### src/rtl/mem_stage.sv
// mem_stage: memory-access pipeline stage between EX/MEM and MEM/WB.
// Drives a req/ack data bus with wait states, steers byte/halfword store lanes,
// extends load data and flags misaligned accesses.
// Optional feature: define MEM_TIMEOUT_EN to abort a WAIT after TIMEOUT cycles
// and report it on bus_err_W. Without it WAIT is unbounded and bus_err_W stays 0.
module mem_stage #(
    parameter int unsigned TIMEOUT = 255
) (
    input  logic        clk,
    input  logic        rst_n,
    input  logic        RegWriteM,
    input  logic        MemtoRegM,
    input  logic        MemWriteM,
    input  logic        MEM_Link,
    input  logic [4:0]  WriteRegM,
    input  logic [31:0] MEM_ALUOut,
    input  logic [31:0] MEM_WriteData,
    input  logic [31:0] MEM_PCPlus4,
    input  logic [31:0] MEM_Instr,
    output logic        dmem_req,
    output logic        dmem_we,
    output logic [31:0] dmem_addr,
    output logic [31:0] dmem_wdata,
    output logic [3:0]  dmem_be,
    input  logic        dmem_ack,
    input  logic [31:0] dmem_rdata,
    output logic        stall_M,
    output logic        RegWriteW,
    output logic        MemtoRegW,
    output logic        WB_Link,
    output logic [4:0]  WriteRegW,
    output logic [31:0] WB_ALUOut,
    output logic [31:0] WB_ReadData,
    output logic [31:0] WB_PCPlus4,
    output logic [31:0] WB_Instr,
    output logic        misalign_W,
    output logic        bus_err_W
);

    localparam logic [5:0] OP_LB  = 6'h20;
    localparam logic [5:0] OP_LH  = 6'h21;
    localparam logic [5:0] OP_LBU = 6'h24;
    localparam logic [5:0] OP_LHU = 6'h25;
    localparam logic [5:0] OP_SB  = 6'h28;
    localparam logic [5:0] OP_SH  = 6'h29;
    localparam int unsigned CNT_W = ($clog2(TIMEOUT + 1) > 8) ? $clog2(TIMEOUT + 1) : 8;

    typedef enum logic {
        S_IDLE = 1'b0,
        S_WAIT = 1'b1
    } state_t;

    state_t      state;
    state_t      state_nxt;

    logic [5:0]  opcode;
    logic [1:0]  off;
    logic        acc;
    logic        is_store;
    logic        is_load;
    logic        is_byte;
    logic        is_half;
    logic        is_signed;
    logic        misalign_c;
    logic        timeout_c;
    logic        squash_c;
    logic [7:0]  byte_sel;
    logic [15:0] half_sel;
    logic [31:0] rd_ext;

`ifdef MEM_TIMEOUT_EN
    logic [CNT_W-1:0] wait_cnt;
`endif

    // A zero TIMEOUT would make the abort compare underflow.
    if (TIMEOUT == 0) begin : g_timeout_check
        $error("mem_stage: TIMEOUT must be nonzero");
    end

    // Access-size decode and alignment check; a store wins over a load.
    always_comb begin
        opcode     = MEM_Instr[31:26];
        off        = MEM_ALUOut[1:0];
        acc        = MemtoRegM | MemWriteM;
        is_store   = MemWriteM;
        is_load    = MemtoRegM & ~MemWriteM;
        is_byte    = (opcode == OP_LB) | (opcode == OP_LBU) | (opcode == OP_SB);
        is_half    = (opcode == OP_LH) | (opcode == OP_LHU) | (opcode == OP_SH);
        is_signed  = (opcode == OP_LB) | (opcode == OP_LH);
        misalign_c = acc & ((is_half & off[0]) |
                            (~is_byte & ~is_half & (off != 2'b00)));
    end

    // Store lane steering: replicate narrow data, enable only the addressed lanes.
    always_comb begin
        dmem_addr  = {MEM_ALUOut[31:2], 2'b00};
        dmem_wdata = MEM_WriteData;
        dmem_be    = 4'b1111;
        if (is_store) begin
            if (is_byte) begin
                dmem_wdata = {4{MEM_WriteData[7:0]}};
                dmem_be    = 4'(4'b0001 << off);
            end else if (is_half) begin
                dmem_wdata = {2{MEM_WriteData[15:0]}};
                dmem_be    = off[1] ? 4'b1100 : 4'b0011;
            end
        end
    end

    // Load lane extraction and sign/zero extension.
    always_comb begin
        unique case (off)
            2'd0:    byte_sel = dmem_rdata[7:0];
            2'd1:    byte_sel = dmem_rdata[15:8];
            2'd2:    byte_sel = dmem_rdata[23:16];
            default: byte_sel = dmem_rdata[31:24];
        endcase
        half_sel = off[1] ? dmem_rdata[31:16] : dmem_rdata[15:0];
        if (is_byte) begin
            rd_ext = is_signed ? {{24{byte_sel[7]}}, byte_sel} : {24'd0, byte_sel};
        end else if (is_half) begin
            rd_ext = is_signed ? {{16{half_sel[15]}}, half_sel} : {16'd0, half_sel};
        end else begin
            rd_ext = dmem_rdata;
        end
    end

    // Next-state and bus handshake; reset kills the request immediately.
    always_comb begin
        state_nxt = state;
        dmem_req  = 1'b0;
        stall_M   = 1'b0;
        timeout_c = 1'b0;
        unique case (state)
            S_IDLE: begin
                if (acc && !misalign_c) begin
                    dmem_req = 1'b1;
                    if (!dmem_ack) begin
                        stall_M   = 1'b1;
                        state_nxt = S_WAIT;
                    end
                end
            end
            S_WAIT: begin
                dmem_req = 1'b1;
                if (dmem_ack) begin
                    state_nxt = S_IDLE;
`ifdef MEM_TIMEOUT_EN
                end else if (wait_cnt == CNT_W'(TIMEOUT - 1)) begin
                    timeout_c = 1'b1;
                    state_nxt = S_IDLE;
`endif
                end else begin
                    stall_M = 1'b1;
                end
            end
            default: state_nxt = S_IDLE;
        endcase
        if (!rst_n) begin
            dmem_req = 1'b0;
            stall_M  = 1'b0;
        end
        dmem_we  = dmem_req & MemWriteM;
        squash_c = misalign_c | timeout_c;
    end

    // FSM state register.
    always_ff @(posedge clk or negedge rst_n) begin
        if (!rst_n) begin
            state <= S_IDLE;
        end else begin
            state <= state_nxt;
        end
    end

`ifdef MEM_TIMEOUT_EN
    // WAIT-cycle counter, cleared whenever the FSM is idle.
    always_ff @(posedge clk or negedge rst_n) begin
        if (!rst_n) begin
            wait_cnt <= '0;
        end else if (state == S_IDLE) begin
            wait_cnt <= '0;
        end else begin
            wait_cnt <= wait_cnt + CNT_W'(1);
        end
    end
`endif

    // MEM/WB register: bubble while stalled, squashed write on misalign/timeout.
    always_ff @(posedge clk or negedge rst_n) begin
        if (!rst_n) begin
            RegWriteW   <= 1'b0;
            MemtoRegW   <= 1'b0;
            WB_Link     <= 1'b0;
            WriteRegW   <= 5'd0;
            WB_ALUOut   <= 32'd0;
            WB_ReadData <= 32'd0;
            WB_PCPlus4  <= 32'd0;
            WB_Instr    <= 32'd0;
            misalign_W  <= 1'b0;
            bus_err_W   <= 1'b0;
        end else if (stall_M) begin
            RegWriteW  <= 1'b0;
            MemtoRegW  <= 1'b0;
            WB_Link    <= 1'b0;
            misalign_W <= 1'b0;
            bus_err_W  <= 1'b0;
        end else begin
            RegWriteW   <= RegWriteM & ~squash_c;
            MemtoRegW   <= is_load & ~squash_c;
            WB_Link     <= MEM_Link & ~squash_c;
            WriteRegW   <= WriteRegM;
            WB_ALUOut   <= MEM_ALUOut;
            WB_ReadData <= (is_load && !squash_c) ? rd_ext : 32'd0;
            WB_PCPlus4  <= MEM_PCPlus4;
            WB_Instr    <= MEM_Instr;
            misalign_W  <= misalign_c;
            bus_err_W   <= timeout_c;
        end
    end

endmodule

### config.mk
export PLATFORM = asap7
export DESIGN_NAME = mem_stage
export DESIGN_NICKNAME = d
export VERILOG_FILES = /design/src/rtl/mem_stage.sv
export SDC_FILE = /design/constraint.sdc
export NUM_CORES = 1
export LEC_CHECK = 0
export BUFFER_PORTS_ARGS = -buffer_cell BUFx4_ASAP7_75t_R
export CORE_MARGIN = 1.5
export CORE_UTILIZATION = 50
export CORNER = BC
export CTS_BUF_LIST = BUFx16f_ASAP7_75t_R
export DETAILED_ROUTE_END_ITERATION = 6
export PLACE_DENSITY = 0.86
export RECOVER_POWER = 25
export SLEW_MARGIN = 20
export SYNTH_ARGS = -nofsm -noshare
export SYNTH_HDL_FRONTEND = slang
export SYNTH_SLANG_ARGS = --single-unit
export TNS_END_PERCENT = 100
### constraint.sdc
# times in ps, capacitances in fF
create_clock -name clk -period 240 [get_ports clk]
set_input_delay 48 -clock clk [delete_from_list [all_inputs] [get_ports clk]]
set_output_delay 48 -clock clk [all_outputs]
set_load 10 [all_outputs]
* After elaboration in Yosys (flattened, before gate mapping)
Cells that the tools add are included.
** Storage, ports and cells
- ROM bits :: 0
- Input bits :: 172
- Bits in latches :: 0
- Memory bits (writable) :: 0
- Register bits :: 138
- Word-level logic and storage cells :: 70
- Memories kept :: 0
** Operators by class
- Multiplexer cells :: 25
- $lt $le $gt $ge :: 0
- Add/sub/neg operators :: 0
- Bitwise gates (word level) :: 21
- Divide/modulo/power cells :: 0
- Shift operators :: 1
- $mul :: 0
- Reductions and logical operators :: 5
- Equal/unequal tests :: 8
** Operators with widths (number)
- $mux W32 :: 8
- $eq A6 B6 Y1 const B :: 6
- $pmux W8 S3 :: 1
- $mux W16 :: 1
- $mux W4 :: 4
- $and A1 B1 Y1 :: 9
- $mux W1 :: 9
- $or A1 B1 Y1 :: 7
- $not A1 Y1 :: 5
- $pmux W1 S2 :: 2
- $shl A1 B2 Y4 const A :: 1
- $eq A2 B1 Y1 const B :: 1
- $eq A2 B2 Y1 const B :: 1
- $logic_and A1 B1 Y1 :: 2
- $logic_not A2 Y1 :: 1
- $reduce_bool A2 Y1 :: 1
- $logic_not A1 Y1 :: 1

* Longest topological paths before layout
Gate-level depths: netlist of the first run.
- Word-level depth :: 14
- Gate-level depth with buffers :: 9

* Worst setup path before layout of the first run
No wires, ideal clock.
- Path type :: input -> output
- Start point :: in MemWriteM
- End point :: out dmem_wdata[10]
- Stages on the path :: 6
- Arrival :: 183.5 ps
- Data required time :: 192.0 ps
- Setup slack :: 8.5 ps
- Cell sequence :: BUFx2 > INVx1 > OR4x1 > NOR2x1 > AND2x2 > AO21x1
** On the way
- Word-level cells in the longest chain between the ends :: 1
** Ends and longest elaborated chain
- start: declaration :: line 13 : input logic MemWriteM,
- $mux W32 :: line 99 : if (is_store) begin
- end: declaration :: line 23 : output logic [31:0] dmem_wdata,
No other way between the ends.

* Final worst setup path of the first run
- Start point :: in MEM_Instr[28]
- End point :: out dmem_wdata[31]
** On the way
- Word-level cells in the longest chain between the ends :: 6
- Elaborated cells between the ends (all ways) :: 13
** Ends and longest elaborated chain
- start: declaration :: line 19 : input logic [31:0] MEM_Instr,
- $eq A6 B6 Y1 :: line 88 : is_half = (opcode == OP_LH) | (opcode == OP_LHU) | (opcode == OP_SH);
- $or A1 B1 Y1 (2 in series) :: line 88
- $mux W32 :: line 103 : end else if (is_half) begin
- $mux W32 (*) :: line 100 : if (is_byte) begin
- $mux W32 (*) :: line 99
Mark *: on every way between the ends. The rest lies on a longest branch, timed or not.

==> flow_metrics.env, run 1 <==
export IMPL_pwr_share_comb_pct=34.0
export IMPL_drt_vias_per_instance=6.58
export IMPL_grt_start_max_net_pins=95
export IMPL_cp_max_fo=9
export IMPL_hold_viol=0
export IMPL_rsz0062_at_grt="yes"
export IMPL_grt_ovfl_total=0
export IMPL_place_hpwl_mm=2.78
export IMPL_cap_viol_max_count=0
export IMPL_place_area_um2=158
export IMPL_fillers=1114
export IMPL_clock_path_buffers=2
export IMPL_die_area_um2=327
export IMPL_yosys_area_share_simple_pct=19.1
export IMPL_nNetsFinal=1545
export IMPL_crit_required_ps=192
export IMPL_status="finished, final reports clean"
export IMPL_ios=381
export IMPL_end_kind="output pin"
export IMPL_rows=55
export IMPL_cts_made_buffers=17
export IMPL_p_switching_mw=1.07
export IMPL_routedWlPerCell_um=2.32
export IMPL_hp_class="in2reg"
export IMPL_dp_cells=1460
export IMPL_start_util_pct=51.0
export IMPL_ys_types=33
export IMPL_synth_comb_area_leader="compound AO/OA/AOI/OAI gates"
export IMPL_multi_input_area_um2=46.4
export IMPL_place_gp_congestion=0.620
export IMPL_max_freq_mhz=4180
export IMPL_drv_slew=0
export IMPL_start_kind="primary input"
export IMPL_post_synth_top_area_cell="DFFASRHQNx1"
export IMPL_grt_pass1_vias=9283
export IMPL_finalCriticalPeriod_ps=239
export IMPL_diodes=0
export IMPL_worst_slew_pin_slew_ps=309
export IMPL_timing_slew_headroom_pct=3.59
export IMPL_fin_crit_sh_pct=99.6
export IMPL_area_sequential_um2=52.3
export IMPL_synthDominantCellAreaShare_pct=46.0
export IMPL_worstRegToRegCells=5
export IMPL_yosysWarnings=1
export IMPL_setup_tns_final_ps=0
export IMPL_yosys_area_share_xor_xnor_pct=0
export IMPL_ctsHoldBuffers=0
export IMPL_num_vias=9850
export IMPL_clk_pin_slew_ps=10
export IMPL_drive_above_1_share_pct=47.9
export IMPL_seqPwrFrac_pct=26.4
export IMPL_p_int_mw=1.81
export IMPL_firstDrtPassIters=4
export IMPL_cts_sinks=138
export IMPL_setup_viol=0
export IMPL_synth_seq_area_share_pct=46.0
export IMPL_synthAdderAreaFrac_pct=0
export IMPL_die_x_um=18.1
export IMPL_clockRootBuffer="BUFx16f"
export IMPL_grt_usage_pct=12.5
export IMPL_clkLatencyLatePin_ps=46
export IMPL_ys_ff_latch=138
export IMPL_pwr_share_clk_pct=39.6
export IMPL_grt_pass1_wl_mm=5.18
export IMPL_cts_tree="built"
export IMPL_die_h_um=18.1
export IMPL_port_buffers=377
export IMPL_htreeDepth=4
export IMPL_synth_cells=883
export IMPL_p_sw_share_pct=37.1
export IMPL_drt_iter0_drc=267
export IMPL_ant_nets=0
export IMPL_leakage_nw=94.9
export IMPL_stdcell_count=1496
export IMPL_synth_area_leaders="DFFASRHQNx1 46%, AO21x1 12%, AND2x2 11%, INVx1 6.1%, BUFx2 5.0%"
export IMPL_holdPathStages=2
export IMPL_syn_to_final_growth_pct=47.2
export IMPL_peakVddDrop_mv=9.68
export IMPL_synthFlopType="DFFASRHQNx1"
export IMPL_timing_worst_setup_path_type="in2out"
export IMPL_synth_compound_area_share_pct=21.4
export IMPL_clock_skew_ps=4.10
export IMPL_syn_avg_cell_area_um2=0.129
export IMPL_synthArstFlopShare_pct=100
export IMPL_arrival_ps=191
export IMPL_p_per_area_nw_per_um2=17200
export IMPL_coreArea_um2=223
export IMPL_drt_total_wl_mm=3.48
export IMPL_fin_total_pwr_mw=2.88
export IMPL_fin_area_um2=167
export IMPL_drc=0
export IMPL_netlist_area_um2=114
## per-stage QoR
stage	hold slack (ps)	utilization, %	setup WS (ps)
2_1_floorplan	31.1	-	8.55
4_1_cts	15.9	74.7	-0.872
5_1_grt	14.8	75.1	-0.581
3_3_place_gp	37.8	71.0	-12.8
3_5_place_dp	38.3	71.0	-17.0
6_report	17.2	75.1	1.03
## logic make-up after synthesis
group                  after synthesis
other                                2
and+or+nand+nor                    241
buffers and inverters              258
DFF                                138
AOI/OAI and AO/OA                  244
## power by group through the flow
| stage | registers [mW] | logic, mW | clock network, mW |
|---|---|---|---|
| 2_1_floorplan | 0.767 | 0.637 | 0 |
| 3_3_place_gp | 0.769 | 0.961 | 0 |
| 3_5_place_dp | 0.770 | 0.965 | 0 |
| 4_1_cts | 0.759 | 0.972 | 1.14 |
| 5_1_grt | 0.762 | 1.00 | 1.18 |
| 6_report | 0.760 | 0.978 | 1.14 |
## timing repair
action                                  CTS  global route
endpoints found under the setup margin   29            30
pin swaps                                 2            11
resized for setup                        30            21
setup buffers                             1             2
cloned                                    1             0
## state kept, by name, indices dropped and copies added (netlist names)
register     flops
WB_PCPlus4      32
RegWriteW        1
MemtoRegW        1
misalign_W       1
WB_Link          1
WriteRegW        5
state            1
WB_ALUOut       32
WB_ReadData     32
WB_Instr        32
## Yosys cell counts (2+ instances only)
library cell,count
AO21x1,160
BUFx6f,5
AND3x1,21
BUFx4f,6
OA31x2,2
AO221x1,2
OR2x2,5
OR5x1,6
OA21x2,11
OA211x2,37
AND5x1,12
BUFx12f,2
OR4x1,3
BUFx3,7
OAI21x1,14
NOR2x1,8
AO32x1,6
NAND2x1,42
OAI22x1,7
OR3x1,3
DFFASRHQNx1,138
INVx1,158
BUFx2,78
AND2x2,140
AOI21x1,2
## metal layers
| layer | routed length (um) | GRT usage (%) |
|---|---|---|
| M5 | 241 | 5.33 |
| M3 | 1570 | 23.8 |
| M7 | 0 | 0 |
| M4 | 581 | 7.03 |
| M6 | 0 | 0 |
| M2 | 1080 | 26.0 |
## layout make-up
| type | count | area share, % |
|---|---|---|
| Tap cell | 110 | 1.92 |
| Clock inverter | 15 | 1.22 |
| Inverter | 160 | 4.24 |
| Tie cell | 141 | 3.69 |
| Sequential cell | 138 | 31.3 |
| Multi-Input combinational cell | 485 | 27.7 |
| Timing Repair Buffer | 430 | 26.7 |
| Clock buffer | 17 | 3.26 |
## critical path, cell delays in order
cell and delay, ps:
BUFx4 18, BUFx3 15, NAND2x1 12, AND3x4 23, BUFx6f 15, AND3x1 18
AO21x1 12, BUFx4 25
## cell usage in the layout, fill, tap and decap left out, types with 3 or more instances in the layout
master	n
TIEHIx1	138
BUFx4f	15
NOR2x1	7
OA211x2	37
NAND2x1	42
OR3x1	3
INVx2	3
AO32x1	6
AND3x1	20
OR2x2	3
AO21x1	160
AND5x1	12
OAI21x1	14
BUFx16f	17
OAI22x1	7
OR5x1	6
BUFx6f	26
INVx1	158
DFFASRHQNx1	138
INVx5	6
OA21x2	11
AND2x2	139
INVx4	4
BUFx3	37
TIELOx1	3
BUFx4	351
## worst paths after layout
check                                              endpoint  slack, ps                  startpoint
worst max-delay path                         dmem_wdata[31]          1               MEM_Instr[28]
worst min-delay path             WB_PCPlus4[20]$_DFFE_PN0N_         17             MEM_PCPlus4[20]
worst max register to register  WB_ReadData[31]$_DFFE_PN0N_         32             state$_DFF_PN0_
worst min register to register   WB_ReadData[1]$_DFFE_PN0N_         39  WB_ReadData[1]$_DFFE_PN0N_
max in group asynchronous          WB_Instr[28]$_DFFE_PN0N_         47                       rst_n
min in group asynchronous               MemtoRegW$_DFF_PN0_         24                       rst_n
Power figures use the tool's default switching activity.
==> inputs of run 2 (changes only) <==
Settings changed: BUFFER_PORTS_ARGS -buffer_cell BUFx4_ASAP7_75t_R to default, CORE_UTILIZATION 50 to 55, DONT_BUFFER_PORTS from default to 1, PLACE_DENSITY 0.86 to 0.76.
==> flow_metrics.env, run 2 (synthesis gave the netlist of run 1 again) <==
export IMPL_status="finished with violations"
export IMPL_violations="negative hold slack, max-capacitance violations, max-slew violations"
export IMPL_drt_iter0_drc=243
export IMPL_ctsHoldBuffers=23
export IMPL_hold_end="WB_ALUOut[29]$_DFFE_PN0N_"
export IMPL_cts_sinks=138
export IMPL_nNetsFinal=1221
export IMPL_hold_viol=12
export IMPL_seqPwrFrac_pct=29.7
export IMPL_drt_total_wl_mm=3.02
export IMPL_p_per_area_nw_per_um2=19200
export IMPL_dp_cells=1074
export IMPL_drive_above_1_share_pct=31.7
export IMPL_drv_slew=110
export IMPL_leakage_nw=67.9
export IMPL_port_buffers=0
export IMPL_stdcell_count=1166
export IMPL_ios=381
export IMPL_rows=52
export IMPL_crit_path_start="MEM_Instr[30]"
export IMPL_hp_class="in2reg"
export IMPL_setup_tns_final_ps=0
export IMPL_p_int_mw=1.61
export IMPL_setup_viol=0
export IMPL_grt_start_max_net_pins=110
export IMPL_rrSetupSlack_ps=44
export IMPL_clock_skew_ps=6.90
export IMPL_grt_pass1_vias=7548
export IMPL_cp_max_fo=8
export IMPL_grt_ovfl_total=0
export IMPL_most_common_layout_cells="160 x AO21x1, 158 x INVx1, 140 x AND2x2"
export IMPL_crit_required_ps=192
export IMPL_place_hpwl_mm=2.25
export IMPL_timing_worst_setup_path_type="in2out"
export IMPL_dpl_worst_slack_ps=4.60
export IMPL_pwr_share_clk_pct=44.5
export IMPL_cts_made_buffers=17
export IMPL_rsz0062_at_grt="no"
export IMPL_ant_nets=0
export IMPL_place_gp_congestion=0.596
export IMPL_die_x_um=17.4
export IMPL_routedWlPerCell_um=2.59
export IMPL_firstDrtPassIters=4
export IMPL_final_common_cell="AO21x1"
export IMPL_pwr_share_comb_pct=25.8
export IMPL_die_area_um2=302
export IMPL_drt_vias_per_instance=7.25
export IMPL_worstRegToRegCells=5
export IMPL_rr_endpoint="WB_ReadData[19]$_DFFE_PN0N_"
export IMPL_r2r_start="state$_DFF_PN0_"
export IMPL_clkLatencyLatePin_ps=50
export IMPL_die_h_um=17.4
export IMPL_timing_slew_headroom_pct=-29.2
export IMPL_p_switching_mw=0.947
export IMPL_fin_area_um2=133
export IMPL_arrival_ps=186
export IMPL_end_kind="output pin"
export IMPL_drc=0
export IMPL_clock_path_buffers=2
export IMPL_coreArea_um2=201
export IMPL_clockRootBuffer="BUFx16f"
export IMPL_hp_start="MEM_ALUOut[29]"
export IMPL_peakVddDrop_mv=9.33
export IMPL_cts_setup_buffers=0
export IMPL_place_area_um2=121
export IMPL_num_vias=8455
export IMPL_diodes=0
export IMPL_syn_to_final_growth_pct=17.0
export IMPL_holdPathStages=1
export IMPL_cap_viol_max_count=1
export IMPL_max_freq_mhz=4280
export IMPL_final_setup_worst_slack_ps=6.09
export IMPL_start_kind="primary input"
export IMPL_clk_pin_slew_ps=10
export IMPL_finalCriticalPeriod_ps=234
export IMPL_holdWs_ps=-4.95
export IMPL_cts_tree="built"
export IMPL_grt_pass1_wl_mm=4.30
export IMPL_worst_slew_pin_slew_ps=413
export IMPL_p_sw_share_pct=37.0
export IMPL_htreeDepth=4
export IMPL_start_util_pct=56.6
export IMPL_grt_usage_pct=11.4
export IMPL_fin_crit_sh_pct=97.5
[run 2: worst max-delay path by stage]
stage                                  end  depth (start not counted)
2_1_floorplan               dmem_wdata[10]                          6
3_3_place_gp   WB_ReadData[31]$_DFFE_PN0N_                          6
3_5_place_dp   WB_ReadData[31]$_DFFE_PN0N_                          6
6_report                    dmem_wdata[14]                          6
5_1_grt                            stall_M                          4
4_1_cts                     dmem_wdata[14]                          6
[run 2: area by class of cell]
cell class | instances | area, um2
Tie cell | 141 | 6.17
Timing Repair Buffer | 106 | 10.8
Clock buffer | 17 | 5.45
Clock inverter | 15 | 2.22
Tap cell | 104 | 3.03
Sequential cell | 138 | 52.3
Fill cell | 1050 | 67.9
Multi-Input combinational cell | 485 | 45.9
Inverter | 160 | 7.07
[run 2: stage by stage]
step	total power, mW	utilization (%)
CTS	2.55	64.9
global placement	1.39	60.2
floorplan	1.40	-
global route	2.61	66.2
finish	2.56	66.2
detailed placement	1.39	60.2
[run 2: worst max-delay path, cell delays in order]
cell    delay (ps)
OR2x2           19
OR4x1           36
NOR2x1          26
AND2x2          21
AO21x1          14
BUFx6f          17
[run 2: routing by layer]
layer | up-vias | part of all wire (%) | track usage, % | wire length [um]
M1 | 2986 | - | - | -
M2 | 4321 | 30 | 23.0 | 910
M3 | 925 | 44 | 20.5 | 1330
M4 | 221 | 18 | 8.01 | 556
M5 | 2 | 7.4 | 5.40 | 223
M6 | 0 | 0 | 0 | 0
M7 | - | 0 | 0 | 0
[run 2: power by group through the flow]
stage,Combinational (mW),Clock (mW),Sequential (mW)
after CTS,0.647,1.14,0.758
after global routing,0.679,1.17,0.762
after global placement,0.617,0,0.769
after floorplan,0.637,0,0.767
final,0.660,1.14,0.760
after detailed placement,0.620,0,0.770
==> inputs of run 3 (changes only) <==
Settings changed: CTS_BUF_LIST BUFx16f_ASAP7_75t_R to BUFx2_ASAP7_75t_R.
==> flow_metrics.env, run 3 (synthesis gave the netlist of run 1 again) <==
export IMPL_clockRootBuffer="BUFx2"
export IMPL_ios=381
export IMPL_setup_tns_final_ps=0
export IMPL_grt_pass1_wl_mm=4.78
export IMPL_clkLatencyLatePin_ps=59
export IMPL_place_gp_congestion=0.596
export IMPL_max_freq_mhz=4280
export IMPL_drt_total_wl_mm=3.27
export IMPL_peakVddDrop_mv=4.14
export IMPL_leakage_nw=70.7
export IMPL_fillers=944
export IMPL_die_h_um=17.4
export IMPL_start_kind="primary input"
export IMPL_hp_start="MEM_Instr[26]"
export IMPL_syn_to_final_growth_pct=24.1
export IMPL_cp_max_fo=8
export IMPL_hp_class="in2reg"
export IMPL_rsz0062_at_grt="yes"
export IMPL_port_buffers=0
export IMPL_worstRegToRegCells=8
export IMPL_end_kind="output pin"
export IMPL_fin_crit_sh_pct=97.4
export IMPL_worst_path_buf_inv=1
export IMPL_cp_slowest_stage_delay_ps=36
export IMPL_timing_worst_setup_path_type="in2out"
export IMPL_htreeDepth=4
export IMPL_clk_pin_slew_ps=29
export IMPL_crit_required_ps=192
export IMPL_start_util_pct=56.6
export IMPL_drt_vias_per_instance=6.96
export IMPL_grt_ovfl_total=0
export IMPL_clock_skew_ps=4.33
export IMPL_timing_slew_headroom_pct=19.3
export IMPL_rrSetupSlack_ps=16
export IMPL_crit_cells=6
export IMPL_routedWlPerCell_um=2.46
export IMPL_r2r_start="state$_DFF_PN0_"
export IMPL_cts_tree="built"
export IMPL_hold_viol=0
export IMPL_diodes=0
export IMPL_cts_made_buffers=17
export IMPL_nNetsFinal=1386
export IMPL_finalCriticalPeriod_ps=234
export IMPL_status="finished, final reports clean"
export IMPL_path_cells="OR2x2 > OR4x1 > NOR2x1 > AND2x2 > AO21x1 > BUFx6f"
export IMPL_num_vias=9264
export IMPL_grt_start_max_net_pins=139
export IMPL_final_setup_worst_slack_ps=6.36
export IMPL_setup_worst_path_end="dmem_wdata[14]"
export IMPL_fin_area_um2=141
export IMPL_ant_nets=0
export IMPL_cts_sinks=138
export IMPL_arrival_ps=186
export IMPL_drc=0
export IMPL_die_area_um2=302
export IMPL_place_hpwl_mm=2.25
export IMPL_crit_path_start="MEM_Instr[30]"
export IMPL_slowest_stage="OR4x1"
export IMPL_p_per_area_nw_per_um2=14300
export IMPL_dpl_worst_slack_ps=4.60
export IMPL_rows=52
export IMPL_worst_slew_pin_slew_ps=258
export IMPL_coreArea_um2=201
export IMPL_place_area_um2=121
export IMPL_drive_above_1_share_pct=40.9
export IMPL_final_common_cell="BUFx2"
export IMPL_most_common_layout_cells="236 x BUFx2, 160 x AO21x1, 158 x INVx1"
export IMPL_die_x_um=17.4
export IMPL_cap_viol_max_count=0
export IMPL_rr_endpoint="WB_PCPlus4[13]$_DFFE_PN0N_"
export IMPL_grt_pass1_vias=8743
export IMPL_setup_viol=0
export IMPL_clock_path_buffers=2
export IMPL_drt_iter0_drc=239
export IMPL_firstDrtPassIters=4
export IMPL_critical_path_top_delay_family="simple AND/OR/NAND/NOR gates"
export IMPL_grt_usage_pct=12.5
export IMPL_drv_slew=0
[run 3: changes by cell type in the layout (fill, tap and decap cells not counted)]
cell	delta
BUFx3	+5
BUFx2	+176
BUFx4	+1
INVx4	+1
INVx3	-1
BUFx12f	+1
BUFx6f	-1
BUFx16f	-17
[run 3: cell type report]
cell class                 instances  area, um2  share of cell area, %
clock buffer                      17       1.24                  0.879
timing repair buffer             271       23.0                   16.3
multi-input combinational        485       45.9                   32.6
clock inverter                    15       2.22                   1.57
tie                              141       6.17                   4.37
inverter                         160       7.09                   5.02
sequential                       138       52.3                   37.1
tap                              104       3.03                   2.15
[run 3: report_power, final]
group	switching (mW)	leakage (nW)	internal, mW
Clock	0.365	1.80	0.143
Sequential	0.0246	15.8	0.727
Combinational	0.506	53.1	0.249
Total	0.896	70.7	1.12
[run 3: how the worst min path moves through the flow]
stage	to	slack, ps	cells past startpoint
after floorplan	MemtoRegW$_DFF_PN0_	31	0
after global placement	WB_ReadData[6]$_DFFE_PN0N_	38	1
after detailed placement	WB_ReadData[0]$_DFFE_PN0N_	38	1
after CTS	WB_ALUOut[1]$_DFFE_PN0N_	0.3	2
after global routing	WB_ReadData[18]$_DFFE_PN0N_	0.8	2
final	WB_ReadData[15]$_DFFE_PN0N_	4	3
[run 3: repair_timing]
action / in CTS / in global routing
hold buffers: 216 / 3
endpoints found under the setup margin: 1 / 1
cloned: 0 / 1
pin swaps: 0 / 1
endpoints found under the hold margin: 252 / 7
setup buffers: 2 / 2
[run 3: metrics by stage]
step	power [mW]	hold WS [ps]	utilization, %	instances
floorplan	1.40	31.1	-	1022
global placement	1.39	38.0	60.2	1074
detailed placement	1.39	38.2	60.2	1074
CTS	2.01	0.345	70.0	1324
global route	2.07	0.771	70.2	1331
finish	2.02	4.06	70.2	1331
[run 3: worst register-to-register path, stage by stage (launching register included)]
cell         delay, ps
DFFASRHQNx1         47
OR3x1               25
OA31x2              25
INVx4                9
BUFx3               19
BUFx6f              20
AND2x2              42
AO21x1              12
BUFx2               13
[run 3: layer usage]
layer | vias to the layer above | GRT usage [%] | routed length, um
M6 | 0 | 0 | 0
M2 | 4693 | 24.3 | 942
M1 | 3316 | - | -
M3 | 1032 | 24.6 | 1510
M5 | 4 | 4.63 | 218
M4 | 219 | 8.16 | 602
M7 | - | 0 | 0
